**src/rtl/tx_trn_arbiter_pkg.sv**
```systemverilog
// ---------------------------------------------------------------------------
// tx_trn_arbiter_pkg
// Shared definitions for the TRN transmit arbiter:
//   - TRN data/remainder widths and the idle TRN bus values
//   - one-hot arbiter state encoding (ARB_OFFER / ARB_BUSY / ARB_GAP)
//   - next_enabled(): round-robin search for the next enabled requester
// No ports (package).
// ---------------------------------------------------------------------------
package tx_trn_arbiter_pkg;

    localparam int TD_W   = 64;
    localparam int TREM_W = 8;

    localparam logic [TD_W-1:0]   TRN_IDLE_TD     = '0;
    localparam logic [TREM_W-1:0] TRN_IDLE_TREM_N = 8'hFF;

    typedef enum logic [2:0] {
        ARB_OFFER = 3'b001,
        ARB_BUSY  = 3'b010,
        ARB_GAP   = 3'b100
    } arb_state_e;

    // First enabled index strictly after ptr, wrapping at num_req-1 -> 0.
    // If only ptr itself is enabled the search wraps back to ptr; if nothing
    // is enabled ptr is returned unchanged (caller checks |en separately).
    function automatic logic [2:0] next_enabled(input logic [2:0] ptr,
                                                input logic [7:0] en,
                                                input int         num_req);
        logic [2:0] result;
        logic       found;
        int         idx;
        result = ptr;
        found  = 1'b0;
        for (int k = 1; k <= 8; k++) begin
            if (!found && (k <= num_req)) begin
                idx = (int'(ptr) + k) % num_req;
                if (en[idx]) begin
                    result = 3'(idx);
                    found  = 1'b1;
                end
            end
        end
        return result;
    endfunction

endpackage

```
**src/rtl/tx_trn_arbiter_if.sv**
```systemverilog
// ---------------------------------------------------------------------------
// tx_trn_arbiter_if
// Bundles the requester-side TRN signals and the core-side TRN outputs of the
// transmit arbiter.
//   slave  modport : the arbiter (consumes requester signals, drives core side)
//   master modport : the environment (requesters + core)
// Signals:
//   req_en, driving_interface, td_in, trem_n_in, tsof_n_in, teof_n_in,
//   tsrc_rdy_n_in        : from requesters (requester i in slice i)
//   my_turn              : one-hot offer to requesters
//   trn_td, trn_trem_n, trn_tsof_n, trn_teof_n, trn_tsrc_rdy_n : to core
//   owner_idx, protocol_err : status
// ---------------------------------------------------------------------------
interface tx_trn_arbiter_if
    import tx_trn_arbiter_pkg::*;
#(
    parameter int NUM_REQ = 3,
    parameter int IDX_W   = 2
);
    logic [NUM_REQ-1:0]        req_en;
    logic [NUM_REQ-1:0]        my_turn;
    logic [NUM_REQ-1:0]        driving_interface;
    logic [NUM_REQ*TD_W-1:0]   td_in;
    logic [NUM_REQ*TREM_W-1:0] trem_n_in;
    logic [NUM_REQ-1:0]        tsof_n_in;
    logic [NUM_REQ-1:0]        teof_n_in;
    logic [NUM_REQ-1:0]        tsrc_rdy_n_in;

    logic [TD_W-1:0]           trn_td;
    logic [TREM_W-1:0]         trn_trem_n;
    logic                      trn_tsof_n;
    logic                      trn_teof_n;
    logic                      trn_tsrc_rdy_n;
    logic [IDX_W-1:0]          owner_idx;
    logic                      protocol_err;

    modport slave (
        input  req_en, driving_interface, td_in, trem_n_in,
               tsof_n_in, teof_n_in, tsrc_rdy_n_in,
        output my_turn, trn_td, trn_trem_n, trn_tsof_n, trn_teof_n,
               trn_tsrc_rdy_n, owner_idx, protocol_err
    );

    modport master (
        output req_en, driving_interface, td_in, trem_n_in,
               tsof_n_in, teof_n_in, tsrc_rdy_n_in,
        input  my_turn, trn_td, trn_trem_n, trn_tsof_n, trn_teof_n,
               trn_tsrc_rdy_n, owner_idx, protocol_err
    );

endinterface

```
**src/rtl/tx_trn_arbiter_mux.sv**
```systemverilog
// ---------------------------------------------------------------------------
// tx_trn_mux
// NUM_REQ-way combinational select of TRN td/trem_n/sof_n/eof_n/src_rdy_n.
// Ports:
//   td_i, trem_n_i, tsof_n_i, teof_n_i, tsrc_rdy_n_i : packed per-requester
//   sel_i   : requester index to forward
//   valid_i : forward only when 1, otherwise drive the idle TRN value
//   *_o     : selected TRN signals
// Built as AND-OR for active-high data and OR-AND for the active-low
// framing, so an unselected or invalid slice can never leak through and the
// no-hit result is exactly the idle value.
// ---------------------------------------------------------------------------
module tx_trn_mux
    import tx_trn_arbiter_pkg::*;
#(
    parameter int NUM_REQ = 3,
    parameter int IDX_W   = 2
) (
    input  logic [NUM_REQ*TD_W-1:0]   td_i,
    input  logic [NUM_REQ*TREM_W-1:0] trem_n_i,
    input  logic [NUM_REQ-1:0]        tsof_n_i,
    input  logic [NUM_REQ-1:0]        teof_n_i,
    input  logic [NUM_REQ-1:0]        tsrc_rdy_n_i,
    input  logic [IDX_W-1:0]          sel_i,
    input  logic                      valid_i,
    output logic [TD_W-1:0]           td_o,
    output logic [TREM_W-1:0]         trem_n_o,
    output logic                      tsof_n_o,
    output logic                      teof_n_o,
    output logic                      tsrc_rdy_n_o
);

    logic [NUM_REQ-1:0] hit;

    generate
        for (genvar gi = 0; gi < NUM_REQ; gi++) begin : g_hit
            assign hit[gi] = valid_i && (sel_i == IDX_W'(gi));
        end
    endgenerate

    always_comb begin
        td_o         = TRN_IDLE_TD;
        trem_n_o     = TRN_IDLE_TREM_N;
        tsof_n_o     = 1'b1;
        teof_n_o     = 1'b1;
        tsrc_rdy_n_o = 1'b1;
        for (int i = 0; i < NUM_REQ; i++) begin
            td_o         = td_o     | (td_i[i*TD_W +: TD_W]         &  {TD_W{hit[i]}});
            trem_n_o     = trem_n_o & (trem_n_i[i*TREM_W +: TREM_W] | ~{TREM_W{hit[i]}});
            tsof_n_o     = tsof_n_o     & (tsof_n_i[i]     | ~hit[i]);
            teof_n_o     = teof_n_o     & (teof_n_i[i]     | ~hit[i]);
            tsrc_rdy_n_o = tsrc_rdy_n_o & (tsrc_rdy_n_i[i] | ~hit[i]);
        end
    end

endmodule

```
**src/rtl/tx_trn_arbiter.sv**
```systemverilog
// ---------------------------------------------------------------------------
// tx_trn_arbiter
// Round-robin owner of the PCIe TRN transmit interface. Offers my_turn to one
// enabled requester at a time for OFFER_CYCLES, holds ownership while that
// requester raises driving_interface, and muxes its TRN signals to the core.
// Ports:
//   trn_clk : TRN clock
//   reset_n : asynchronous active-low reset
//   bus     : tx_trn_arbiter_if.slave (requester inputs, core outputs,
//             my_turn, owner_idx, protocol_err)
// ---------------------------------------------------------------------------
module tx_trn_arbiter
    import tx_trn_arbiter_pkg::*;
#(
    parameter int NUM_REQ      = 3,
    parameter int IDX_W        = $clog2(NUM_REQ),
    parameter int OFFER_CYCLES = 4,
    parameter int MAX_BUSY     = 512
) (
    input  logic           trn_clk,
    input  logic           reset_n,
    tx_trn_arbiter_if.slave bus
);

    localparam int CNT_W  = $clog2(OFFER_CYCLES);
    localparam int BUSY_W = $clog2(MAX_BUSY + 1);

    arb_state_e          state_q, state_d;
    logic [IDX_W-1:0]    ptr_q, ptr_d;
    logic [CNT_W-1:0]    cnt_q, cnt_d;
    logic [BUSY_W-1:0]   busy_cnt_q, busy_cnt_d;
    logic                err_q, err_d;

    logic [NUM_REQ-1:0]  own_mask;
    logic                own_drive;
    logic                other_drive;

    assign own_mask    = NUM_REQ'(1) << ptr_q;
    assign own_drive   = |(bus.driving_interface & own_mask);
    assign other_drive = |(bus.driving_interface & ~own_mask);

    always_ff @(posedge trn_clk or negedge reset_n) begin
        if (!reset_n) begin
            state_q    <= ARB_GAP;
            ptr_q      <= '0;
            cnt_q      <= '0;
            busy_cnt_q <= '0;
            err_q      <= 1'b0;
        end else begin
            state_q    <= state_d;
            ptr_q      <= ptr_d;
            cnt_q      <= cnt_d;
            busy_cnt_q <= busy_cnt_d;
            err_q      <= err_d;
        end
    end

    always_comb begin
        state_d    = state_q;
        ptr_d      = ptr_q;
        cnt_d      = cnt_q;
        busy_cnt_d = busy_cnt_q;
        err_d      = err_q;

        // A non-owner driving is an error in every state; it is never muxed.
        if (other_drive) begin
            err_d = 1'b1;
        end

        unique case (state_q)
            ARB_OFFER: begin
                cnt_d = cnt_q + CNT_W'(1);
                if (own_drive) begin
                    state_d    = ARB_BUSY;
                    busy_cnt_d = '0;
                end else if (cnt_q == CNT_W'(OFFER_CYCLES - 1)) begin
                    state_d = ARB_GAP;
                end
            end
            ARB_BUSY: begin
                if (!own_drive) begin
                    state_d = ARB_GAP;
                end else if (busy_cnt_q == BUSY_W'(MAX_BUSY)) begin
                    // Flag the overrun but keep the owner: cutting the bus
                    // mid-TLP would corrupt the frame at the core.
                    err_d = 1'b1;
                end else begin
                    busy_cnt_d = busy_cnt_q + BUSY_W'(1);
                end
            end
            ARB_GAP: begin
                // Requester registered its grab off the last offer cycle.
                if (own_drive) begin
                    state_d    = ARB_BUSY;
                    busy_cnt_d = '0;
                end else if (|bus.req_en) begin
                    ptr_d   = IDX_W'(next_enabled(3'(ptr_q), 8'(bus.req_en), NUM_REQ));
                    cnt_d   = '0;
                    state_d = ARB_OFFER;
                end
            end
            default: begin
                state_d = ARB_GAP;
            end
        endcase
    end

    assign bus.my_turn      = (state_q == ARB_OFFER) ? own_mask : '0;
    assign bus.owner_idx    = ptr_q;
    assign bus.protocol_err = err_q;

    // Gating with reset_n forces the core side idle the instant reset
    // asserts, even if a requester is still holding driving_interface.
    tx_trn_mux #(
        .NUM_REQ (NUM_REQ),
        .IDX_W   (IDX_W)
    ) u_mux (
        .td_i         (bus.td_in),
        .trem_n_i     (bus.trem_n_in),
        .tsof_n_i     (bus.tsof_n_in),
        .teof_n_i     (bus.teof_n_in),
        .tsrc_rdy_n_i (bus.tsrc_rdy_n_in),
        .sel_i        (ptr_q),
        .valid_i      (own_drive & reset_n),
        .td_o         (bus.trn_td),
        .trem_n_o     (bus.trn_trem_n),
        .tsof_n_o     (bus.trn_tsof_n),
        .teof_n_o     (bus.trn_teof_n),
        .tsrc_rdy_n_o (bus.trn_tsrc_rdy_n)
    );

endmodule

```
**src/flat_wrapper.sv**
```systemverilog
// flat-port wrapper written by rule: the top's interface ports become plain ports
module tx_trn_arbiter_flat import tx_trn_arbiter_pkg::*;
#(
    parameter int NUM_REQ      = 3,
    parameter int IDX_W        = $clog2(NUM_REQ),
    parameter int OFFER_CYCLES = 4,
    parameter int MAX_BUSY     = 512
)
  (trn_clk, reset_n, bus_req_en, bus_driving_interface, bus_td_in, bus_trem_n_in, bus_tsof_n_in, bus_teof_n_in, bus_tsrc_rdy_n_in, bus_my_turn, bus_trn_td, bus_trn_trem_n, bus_trn_tsof_n, bus_trn_teof_n, bus_trn_tsrc_rdy_n, bus_owner_idx, bus_protocol_err);
  tx_trn_arbiter_if #(.NUM_REQ(NUM_REQ), .IDX_W(IDX_W)) bus_i ();
  input  logic trn_clk;
  input  logic reset_n;
  input wire logic [$bits(bus_i.req_en)-1:0] bus_req_en;
  input wire logic [$bits(bus_i.driving_interface)-1:0] bus_driving_interface;
  input wire logic [$bits(bus_i.td_in)-1:0] bus_td_in;
  input wire logic [$bits(bus_i.trem_n_in)-1:0] bus_trem_n_in;
  input wire logic [$bits(bus_i.tsof_n_in)-1:0] bus_tsof_n_in;
  input wire logic [$bits(bus_i.teof_n_in)-1:0] bus_teof_n_in;
  input wire logic [$bits(bus_i.tsrc_rdy_n_in)-1:0] bus_tsrc_rdy_n_in;
  output wire logic [$bits(bus_i.my_turn)-1:0] bus_my_turn;
  output wire logic [$bits(bus_i.trn_td)-1:0] bus_trn_td;
  output wire logic [$bits(bus_i.trn_trem_n)-1:0] bus_trn_trem_n;
  output wire logic [$bits(bus_i.trn_tsof_n)-1:0] bus_trn_tsof_n;
  output wire logic [$bits(bus_i.trn_teof_n)-1:0] bus_trn_teof_n;
  output wire logic [$bits(bus_i.trn_tsrc_rdy_n)-1:0] bus_trn_tsrc_rdy_n;
  output wire logic [$bits(bus_i.owner_idx)-1:0] bus_owner_idx;
  output wire logic [$bits(bus_i.protocol_err)-1:0] bus_protocol_err;
  assign bus_i.req_en = bus_req_en;
  assign bus_i.driving_interface = bus_driving_interface;
  assign bus_i.td_in = bus_td_in;
  assign bus_i.trem_n_in = bus_trem_n_in;
  assign bus_i.tsof_n_in = bus_tsof_n_in;
  assign bus_i.teof_n_in = bus_teof_n_in;
  assign bus_i.tsrc_rdy_n_in = bus_tsrc_rdy_n_in;
  assign bus_my_turn = bus_i.my_turn;
  assign bus_trn_td = bus_i.trn_td;
  assign bus_trn_trem_n = bus_i.trn_trem_n;
  assign bus_trn_tsof_n = bus_i.trn_tsof_n;
  assign bus_trn_teof_n = bus_i.trn_teof_n;
  assign bus_trn_tsrc_rdy_n = bus_i.trn_tsrc_rdy_n;
  assign bus_owner_idx = bus_i.owner_idx;
  assign bus_protocol_err = bus_i.protocol_err;
  tx_trn_arbiter #(.NUM_REQ(NUM_REQ), .IDX_W(IDX_W), .OFFER_CYCLES(OFFER_CYCLES), .MAX_BUSY(MAX_BUSY)) u_core (.trn_clk(trn_clk), .reset_n(reset_n), .bus(bus_i));
endmodule
```
**config.mk**
```make
export PLATFORM = ihp-sg13g2
export DESIGN_NAME = tx_trn_arbiter_flat
export DESIGN_NICKNAME = d
export VERILOG_FILES = /design/src/rtl/tx_trn_arbiter_pkg.sv /design/src/rtl/tx_trn_arbiter_if.sv /design/src/rtl/tx_trn_arbiter_mux.sv /design/src/rtl/tx_trn_arbiter.sv /design/src/flat_wrapper.sv
export SDC_FILE = /design/constraint.sdc
export NUM_CORES = 1
export LEC_CHECK = 0
export BUFFER_PORTS_ARGS = -buffer_cell sg13g2_buf_2
export CORE_ASPECT_RATIO = 0.75
export CORE_MARGIN = 25
export CORE_UTILIZATION = 37
export DETAILED_ROUTE_END_ITERATION = 16
export PLACE_DENSITY = 0.87
export SLEW_MARGIN = 25
export SYNTH_ARGS = -nofsm -noshare
export SYNTH_HDL_FRONTEND = slang
export SYNTH_SLANG_ARGS = --single-unit
```
**constraint.sdc**
```tcl
create_clock -name trn_clk -period 1.53 [get_ports trn_clk]
set_input_delay 0.0765 -clock trn_clk [delete_from_list [all_inputs] [get_ports trn_clk]]
set_output_delay 0.0765 -clock trn_clk [all_outputs]
set_load 0.005 [all_outputs]
```
==> metrics.txt, run 1 <==
status finished clean; Pre-antenna DRT Iters 5; Tap Count 0; Tot Pwr approximately 2.8 mW; Root Buffer buf_4; Inst Count DP between 700 and 800; R2R setup slack 0.21 ns; RSZ-0062 raised after global routing no; global-route wire length before repair 35,000 um; Rel. slew slack about nine tenths; vias per inst 5.81; skew final about 0.0041 ns; max-fanout violation count 0; Power Density between 300 and 400 nW/um^2; DR WL/cell 34.3 um; largest family of logic cells by synthesized area simple AND/OR/NAND/NOR gates; Hold Crit Class in -> reg; peak fanout along the critical path 8; Final min period about 1.4 ns; HPWL Detailed 23,100 um; Overflow after GRT 0; Clock Latency Late Sink about 0.19 ns; Max Cap Viol 0; sw frac roughly two fifths; Die Y 144 um; sequential power share between 30% and 40%; Worst Path Class, Setup reg -> out; All-Layer GR Usage 13.1%; CTS tree built; clock-pin slew on the worst setup and hold paths roughly 0.040 ns; worst endpoint required time between 1 and 1.5 ns; synth unique cells 31; Worst setup EP type primary output; CTS buffer count 5; critical path arrival approximately 1.3 ns; layout cell share with drive strength beyond 1 between 40% and 50%; IO buf count ~310; delay-heaviest family, CP buffers and inverters; f_max between 0.7 and 0.8 GHz; Crit-path slowest cell and4_2; nets@finish 978; number of synthesized register bits 18; RePlAce Congestion 0.674; XOR/XNOR share of the synthesized area less than 1%; P_sw between 1 and 1.5 mW; post-synthesis mux area share less than 1%; via count between 4,000 and 5,000; top cell type's share of synthesized area a little under a quarter; Pleak slightly below 300 nW; CP peak stage delay approximately 0.3 ns; # IOs between 300 and 400; Post-Synthesis Cells around 400; final hold violation count 0; TNS Setup 0 ns; drt initial violations 425; CTS max path bufs 2; pin count of the biggest net entering global routing 9; Layout area overhead 73.6%; Main synth FF type dfrbpq_1; die area ~25,000 sq um; top post-synthesis cells by area nand2_1, dfrbpq_1, a22oi_1; final setup fails 0; H-tree depth 2; most area-hungry cell type in the Yosys netlist nand2_1; Post-Syn Nets between 600 and 700; WP buf/inv 4; Slew Viols, Final 0; CP startpoint kind flop; vias in the first global route 4,160; DRC Markers 0; compound-gate portion of the synthesized area 30.4%; # clock sinks 18; die width between 150 and 200 um; post-synthesis sequential area ratio between 20% and 30%; clock share of power between 8 and 9%; Post-Syn Area between 4000 and 5000 sq um; crit path cell chain buf_1 > and4_2 > buf_8 > buf_2 > nand2_1 > nand2_1 > buf_2; area of the core approximately 11,000 sq um; WL final around 26,000 um; worst slew pin tran 0.278 ns; Initial Util between 30 and 40%; row cnt 24; Final period util 92.0%; diode count 0; final std cells w/o fill around 750; syn avg cell area 10.8 sq um; initial antenna violation count 0; Logic pwr share approximately three fifths; fill cell count 604; synthesis warning total 1; # hold bufs at CTS 0; Pint around 1.7 mW; peak supply drop a little under 9000 uV; Routed Antenna Nets 0; post-synthesis simple-gate area fraction 38.7%
## final cells by class
class | instances | area [sq um] | share of cell area (%)
Clock inverter | 2 | 10.9 | 0.145
Sequential cell | 18 | 884 | 11.8
Multi-Input combinational cell | 331 | 3050 | 40.5
Inverter | 21 | 114 | 1.52
Timing Repair Buffer | 368 | 3390 | 45.1
Clock buffer | 5 | 72.6 | 0.965
## sequential cells by signal, indices dropped and copies added, names as in the netlist
signal	cells
u_core.bus.protocol_err	1
u_core.cnt_q	2
u_core.state_q	3
u_core.busy_cnt_q	10
u_core.bus.owner_idx	2
## final timing paths
check / from / to / cells after the start
max: u_core.bus.owner_idx[1] / bus_trn_td[18] / 7
max reg2reg: u_core.bus.owner_idx[1] / u_core.busy_cnt_q[3] / 6
max in group asynchronous: reset_n / u_core.busy_cnt_q[4] / 3
min in group asynchronous: reset_n / u_core.bus.protocol_err / 2
min reg2reg: u_core.bus.protocol_err / u_core.bus.protocol_err / 1
min: bus_req_en[2] / u_core.bus.owner_idx[1] / 3
## layer usage
layer | track usage, % | wire length (um)
Metal2 | 33.3 | 12600
Metal3 | 19.6 | 10700
Metal4 | 1.31 | 2040
Metal5 | 0.361 | 197
## synthesized netlist by cell type, types with 7 or more instances
cell type  count
a22oi_1       68
nor2_1        10
nand2_1      135
nand2b_1      13
dfrbpq_1      18
o21ai_1       30
inv_1         21
or3_2          7
buf_1         17
a21oi_2        9
a21oi_1       15
buf_2         10
## tightest hold or removal path: stages
cell,delay (ns)
buf_2,0.07
inv_1,0.03
o21ai_1,0.06
## cell families after synthesis
family                    count (synthesis)
and+or+nand+nor                         203
AOI/OAI and AO/OA                       125
buffers and inverters                    52
DFF                                      18
muxes                                     2
xor gates and xnor gates                  1
## power by group through the flow
stage               clock network [mW]  logic (mW)  registers, mW
global placement                     0        1.61          0.836
finish                           0.244        1.69          0.839
CTS                              0.250        1.66          0.835
global route                     0.272        1.84          0.851
detailed placement                   0        1.65          0.843
floorplan                            0       0.860          0.825
## what timing repair did
item | CTS | global route
setup buffers | 0 | 3
gates resized for setup | 0 | 7
endpoints found under the setup margin | 0 | 67
## cells in the final DEF, fill, tap and decap left out, drive strengths merged, types with 2 or more instances in the layout
cell type and n:
a21o 2, a21oi 24, a22oi 68, and2 6, and4 3, buf 373, dfrbpq 18, inv 23
mux2 2, nand2 135, nand2b 13, nand3 6, nand4 6, nor2 10, nor2b 4, nor3 6
nor4 2, o21ai 30, or3 8
## metrics by stage
step / setup slack [ns] / utilization (%) / cell area, sq um / hold slack, ns
after floorplan: 0.454 / - / 4330 / 0.174
after global placement: 0.275 / 65.6 / 7400 / 0.274
after detailed placement: 0.246 / 65.6 / 7400 / 0.276
after CTS: 0.0224 / 66.4 / 7490 / 0.0684
after global routing: 0.0108 / 66.7 / 7520 / 0.0624
final: 0.123 / 66.7 / 7520 / 0.0752
Note: power is estimated with default switching activity, not from simulation.
==> run 2: changes to the inputs <==
- PLACE_DENSITY: 0.87 -> 0.88
==> run 2 against run 1 <==
  * Die area unchanged
  * Worst setup slack worse by 0.021 ns
  * Clock power about the same
  * Cell count unchanged
  * Combinational power about the same
  * Utilization down 0.64 points
  * Worst hold slack better by 0.012 ns
==> metrics.txt, run 2 (synthesis gave the netlist of run 1 again) <==
peak supply drop 5120 uV (-42%); status finished clean; clock-pin slew on the worst setup and hold paths 0.04 ns (about the same); Area after DPL 7340 sq um (-0.81%); R2R setup slack 0.22 ns (about the same); via count 4,491 (+3.7%); diode count 0 (unchanged); min-delay src bus_req_en[2]; Tap Count 0 (unchanged); row cnt 24 (unchanged); most frequent cells in the layout buf_2, nand2_1, a22oi_1, buf_1, o21ai_1; Regs by FF count u_core.busy_cnt_q (10), u_core.state_q (3); HPWL Detailed 23,600 um (+2.0%); Max Cap Viol 0 (unchanged); worst slew pin tran 0.262 ns (-0.0158 ns); Pre-antenna DRT Iters 5 (unchanged); final setup fails 0 (unchanged); initial antenna violation count 0 (unchanged); Slew Viols, Final 0 (unchanged); Rel. slew slack 89.5% (+0.63 points); sw frac 39.8% (+0.065 points); die width 175 um (unchanged); pin count of the biggest net entering global routing 9 (unchanged); layout cell share with drive strength beyond 1 47.8% (-0.54 points); Layout area overhead 71.9%; fill cell count 624 (+3.3%); worst reg2reg path endpoint u_core.busy_cnt_q[7]; CTS buffer count 5 (unchanged); RePlAce Congestion 0.686 (+1.8%); CTS tree built; H-tree depth 2 (unchanged); Initial Util 38.4% (unchanged); slack of the critical path 0.102 ns (-0.0211 ns); grt Metal3 use 18.8% (-0.80 points); worst endpoint required time 1.45 ns (about the same); P_sw 1.10 mW (-0.40%); Post-CTS Setup Repair Bufs 0 (unchanged); CP startpoint kind flop; Power Density 371 nW/um^2 (+0.41%); Final period util 93.3% (+1.4 points); Root Buffer buf_4; # IOs 314 (unchanged); f_max 0.700 GHz (-1.5%); number of flip-flops in the largest register 10 (unchanged); GRT Metal4 Usage 1.62% (+0.31 points); critical path arrival 1.35 ns (+0.02 ns); All-Layer GR Usage 13.2% (+0.020 points); skew final 0.00740 ns (+0.00327 ns); Hold Crit Class in -> reg; worst r2r src u_core.busy_cnt_q[5]; # clock sinks 18 (unchanged); Metal2 Usage GRT 33.5% (+0.22 points); clock share of power 8.8% (about the same); IO buf count 313 (unchanged); peak fanout along the critical path 6 (-2); DRC Markers 0 (unchanged); Pleak 292 nW (-1.4%); Final Cell Area 7450 sq um (-0.97%); drt initial violations 475 (+12%); area of the core 11,300 sq um (unchanged); FF-to-FF path depth 6 (unchanged); DP Worst Slack 0.221 ns (-0.0252 ns); vias in the first global route 4,255 (+2.3%); Overflow after GRT 0 (unchanged); sequential power share 30.1% (about the same); max-fanout violation count 0 (unchanged); TNS Setup 0 ns (unchanged); Die Y 144 um (unchanged); CTS max path bufs 2 (unchanged); DR WL/cell 34.7 um (+1.3%); hold path cells 3 (unchanged); Routed Antenna Nets 0 (unchanged); Final min period 1.43 ns (+0.0211 ns); WL final 25,800 um (+1.3%); # hold bufs at CTS 0 (unchanged); vias per inst 6.03 (+3.7%); RSZ-0062 raised after global routing no; die area 25,100 sq um (unchanged); Logic pwr share 61.1% (about the same); Largest Register u_core.busy_cnt_q; Pint 1.66 mW (-0.67%); Clock Latency Late Sink 0.19 ns (about the same); commonest non-fill, non-tap cell in the layout buf_2; nets@finish 978 (unchanged); GRT busiest layer Metal2; Worst setup EP type primary output; Hold Path End u_core.bus.owner_idx[1]; Worst Path Class, Setup reg -> out; final hold violation count 0 (unchanged); global-route wire length before repair 35,100 um (+0.43%)
[run 2: cell count changes in the layout (fill, tap and decap cells not counted)]
cell and delta:
buf_1 +3, and4_2 -2, buf_2 +1, nor2b_2 +1, and4_1 +2, buf_4 +1, buf_8 -5, nor2b_1 -1
[run 2: worst max path at each step]
stage                            start              endpoint  slack, ns  cells after the start
3_3_place_gp   u_core.bus.owner_idx[1]        bus_trn_td[23]       0.29                      7
4_1_cts        u_core.bus.owner_idx[1]        bus_trn_td[23]      0.009                      7
6_report       u_core.bus.owner_idx[0]        bus_trn_td[23]       0.10                      7
5_1_grt        u_core.bus.owner_idx[1]        bus_trn_td[48]       0.02                      8
3_5_place_dp   u_core.bus.owner_idx[1]     bus_trn_trem_n[4]       0.22                      8
2_1_floorplan     u_core.busy_cnt_q[7]  u_core.busy_cnt_q[9]       0.45                      6
[run 2: worst max-delay path: stages (launching register included)]
cell,delay [ns]
dfrbpq_1,0.21
nor2b_2,0.17
and3_2,0.22
buf_1,0.14
buf_1,0.16
a22oi_1,0.10
nand2_1,0.06
buf_2,0.09
[run 2: layout make-up]
class / count / area [sq um] / area share (%)
Multi-Input combinational cell: 331 / 3050 / 40.9
Clock buffer: 5 / 72.6 / 0.975
Clock inverter: 2 / 10.9 / 0.146
Sequential cell: 18 / 884 / 11.9
Timing Repair Buffer: 368 / 3320 / 44.5
Inverter: 21 / 114 / 1.54
[run 2: through the flow]
stage | cells | utilization (%) | hold WS [ns] | power, mW
final | 745 | 66.0 | 0.0874 | 2.76
after global routing | 745 | 66.0 | 0.0938 | 2.94
after CTS | 745 | 65.8 | 0.0920 | 2.73
after detailed placement | 738 | 65.1 | 0.283 | 2.49
after global placement | 738 | 65.1 | 0.288 | 2.43
after floorplan | 401 | - | 0.174 | 1.69
[run 2: routing by layer]
layer	vias up	routed length, um
Metal1	2101	-
Metal2	2101	12700
Metal3	273	10500
Metal4	16	2230
Metal5	-	429
[run 2: power by group through the flow]
stage,clock (mW),sequential (mW),combinational [mW]
4_1_cts,0.244,0.825,1.66
3_5_place_dp,0,0.833,1.65
2_1_floorplan,0,0.825,0.860
3_3_place_gp,0,0.827,1.60
6_report,0.242,0.832,1.69
5_1_grt,0.269,0.840,1.84
[run 2: timing repair]
action | in CTS | in global routing
setup endpoints to repair | 0 | 65
endpoints found under the hold margin | 0 | 0
gates resized for setup | 0 | 11
==> run 3: changes to the inputs <==
- REMOVE_ABC_BUFFERS: not set -> 1
==> run 3 against run 2 <==
  * Cell area decreased by 0.17%
  * Clock-buffer cell count unchanged
  * Sequential share of layout area about the same
  * Highest routed layer unchanged
  * Combinational power about the same
  * Critical path depth increased by 2
  * Utilization decreased by 0.11 points
  * Clock skew about the same
  * Sequential power increased by 1%
  * First-iteration DRC count increased by 27%
  * Power increased by 0.65%
  * Worst hold slack got worse by 0.0050 ns
  * Maximum frequency decreased by 1.6%
==> metrics.txt, run 3 (synthesis gave the netlist of run 1 again) <==
sequential cell area 884 sq um (unchanged); vias in the first global route 4,414 (+3.7%); Largest Register u_core.busy_cnt_q; Worst Path Class, Setup reg -> out; area of the core 11,300 sq um (unchanged); Initial Util 38.4% (unchanged); DRC Markers 0 (unchanged); pin count of the biggest net entering global routing 9 (unchanged); Final min period 1.45 ns (+0.0234 ns); fill cell count 620 (-0.64%); Routed Antenna Nets 0 (unchanged); sequential power share 30.3% (+0.2 points); Final Cell Area 7430 sq um (-0.17%); Area after DPL 7280 sq um (-0.91%); CP startpoint kind flop; row cnt 24 (unchanged); Final period util 94.9% (+1.5 points); commonest non-fill, non-tap cell in the layout buf_2; most frequent cells in the layout buf_2, nand2_1, a22oi_1, buf_1, o21ai_1; FF-to-FF path depth 6 (unchanged); Clock Latency Late Sink 0.19 ns (about the same); HPWL Detailed 25,200 um (+6.7%); hold path cells 3 (unchanged); TNS Setup 0 ns (unchanged); Tap Count 0 (unchanged); f_max 0.689 GHz (-1.6%); max-fanout violation count 0 (unchanged); Layout area overhead 71.6%; Pre-antenna DRT Iters 5 (unchanged); Regs by FF count u_core.busy_cnt_q (10), u_core.state_q (3); Pint 1.65 mW (-0.61%); Metal2 Usage GRT 35.7% (+2.2 points); DR WL/cell 37.2 um (+7.2%); Max Cap Viol 0 (unchanged); clock share of power 8.7% (about the same); global-route wire length before repair 37,000 um (+5.5%); P_sw 1.13 mW (+2.6%); Multi-input gate area 3050 sq um (about the same); Post-Route Utilization 65.9% (-0.11 points); RePlAce Congestion 0.711 (+3.5%); GRT busiest layer Metal2; Overflow after GRT 0 (unchanged); # hold bufs at CTS 0 (unchanged); Worst setup EP type primary output; WL final 27,700 um (+7.2%); worst slew pin tran 0.266 ns (+0.00316 ns); All-Layer GR Usage 13.9% (+0.71 points); GRT Metal4 Usage 0.939% (-0.68 points); IO buf count 313 (unchanged); Root Buffer buf_4; critical path arrival 1.38 ns (+0.03 ns); grt Metal3 use 21.0% (+2.2 points); Inst Count DP 736 (-0.27%); Slew Viols, Final 0 (unchanged); status finished clean; Hold Crit Class in -> reg; H-tree depth 2 (unchanged); Die Y 144 um (unchanged); nets@finish 978 (unchanged); RSZ-0062 raised after global routing no; die width 175 um (unchanged); Pleak 295 nW (+0.87%); peak supply drop 12,800 uV (+150%); CTS tree built; number of flip-flops in the largest register 10 (unchanged); CTS max path bufs 2 (unchanged); sw frac 40.5% (+0.76 points); final std cells w/o fill 745 (unchanged); final hold violation count 0 (unchanged); Power Density 374 nW/um^2 (+0.83%); skew final 0.00722 ns (-0.000173 ns); drt initial violations 602 (+27%); layout cell share with drive strength beyond 1 48.5% (+0.67 points); initial antenna violation count 0 (unchanged); worst endpoint required time 1.45 ns (about the same); # clock sinks 18 (unchanged); clock-pin slew on the worst setup and hold paths 0.04 ns (about the same); die area 25,100 sq um (unchanged); via count 4,668 (+3.9%); Rel. slew slack 89.4% (-0.13 points); # IOs 314 (unchanged); diode count 0 (unchanged); CTS buffer count 5 (unchanged); peak fanout along the critical path 8 (+2); final setup fails 0 (unchanged); Logic pwr share 61.0% (about the same); vias per inst 6.27 (+3.9%)
run 3: power by group through the flow:
stage	clock (mW)	sequential [mW]	combinational, mW
after floorplan	0	0.837	0.732
after global placement	0	0.831	1.56
after detailed placement	0	0.842	1.62
after CTS	0.247	0.834	1.64
after global routing	0.269	0.849	1.84
final	0.241	0.842	1.70
run 3: critical path: stages, from the launching register on:
cell	delay, ns
dfrbpq_2	0.23
buf_2	0.12
inv_1	0.07
and4_2	0.23
buf_4	0.14
buf_2	0.12
nand2b_1	0.07
o21ai_1	0.05
a21oi_1	0.06
buf_2	0.09
run 3: cell type report:
cell class	instances	area share [%]
sequential	18	11.9
timing repair buffer	368	44.4
clock buffer	5	0.976
multi-input combinational	331	41.0
inverter	21	1.54
clock inverter	2	0.146
run 3: worst paths after layout:
path,from,end,slack (ns)
setup / recovery,u_core.bus.owner_idx[1],bus_trn_trem_n[6],0.08
hold / removal,bus_req_en[2],u_core.bus.owner_idx[1],0.08
setup reg to reg,u_core.busy_cnt_q[5],u_core.busy_cnt_q[2],0.19
hold reg to reg,u_core.cnt_q[0],u_core.cnt_q[0],0.33
max in group asynchronous,reset_n,u_core.busy_cnt_q[8],0.72
min in group asynchronous,reset_n,u_core.bus.owner_idx[1],0.30
run 3: repair_timing:
action,4_1_cts,5_1_grt
pin swaps,1,0
resized for setup,12,11
setup buffers,2,0
setup endpoints to repair,44,54
run 3: through the flow:
step | hold slack (ns) | setup slack, ns | power, mW
6_report | 0.0824 | 0.0785 | 2.78
5_1_grt | 0.0945 | 0.00116 | 2.95
4_1_cts | 0.0782 | 0.0159 | 2.72
3_5_place_dp | 0.284 | 0.114 | 2.46
3_3_place_gp | 0.280 | 0.225 | 2.39
2_1_floorplan | 0.174 | 0.0174 | 1.57
run 3: per-layer routing:
metal   part of all wire [%]  wire, um  vias to the layer above
Metal1                     -         -                     2107
Metal4                   8.8      2430                       10
Metal3                    41     11400                      331
Metal5                  0.21        57                        -
Metal2                    50     13800                     2220
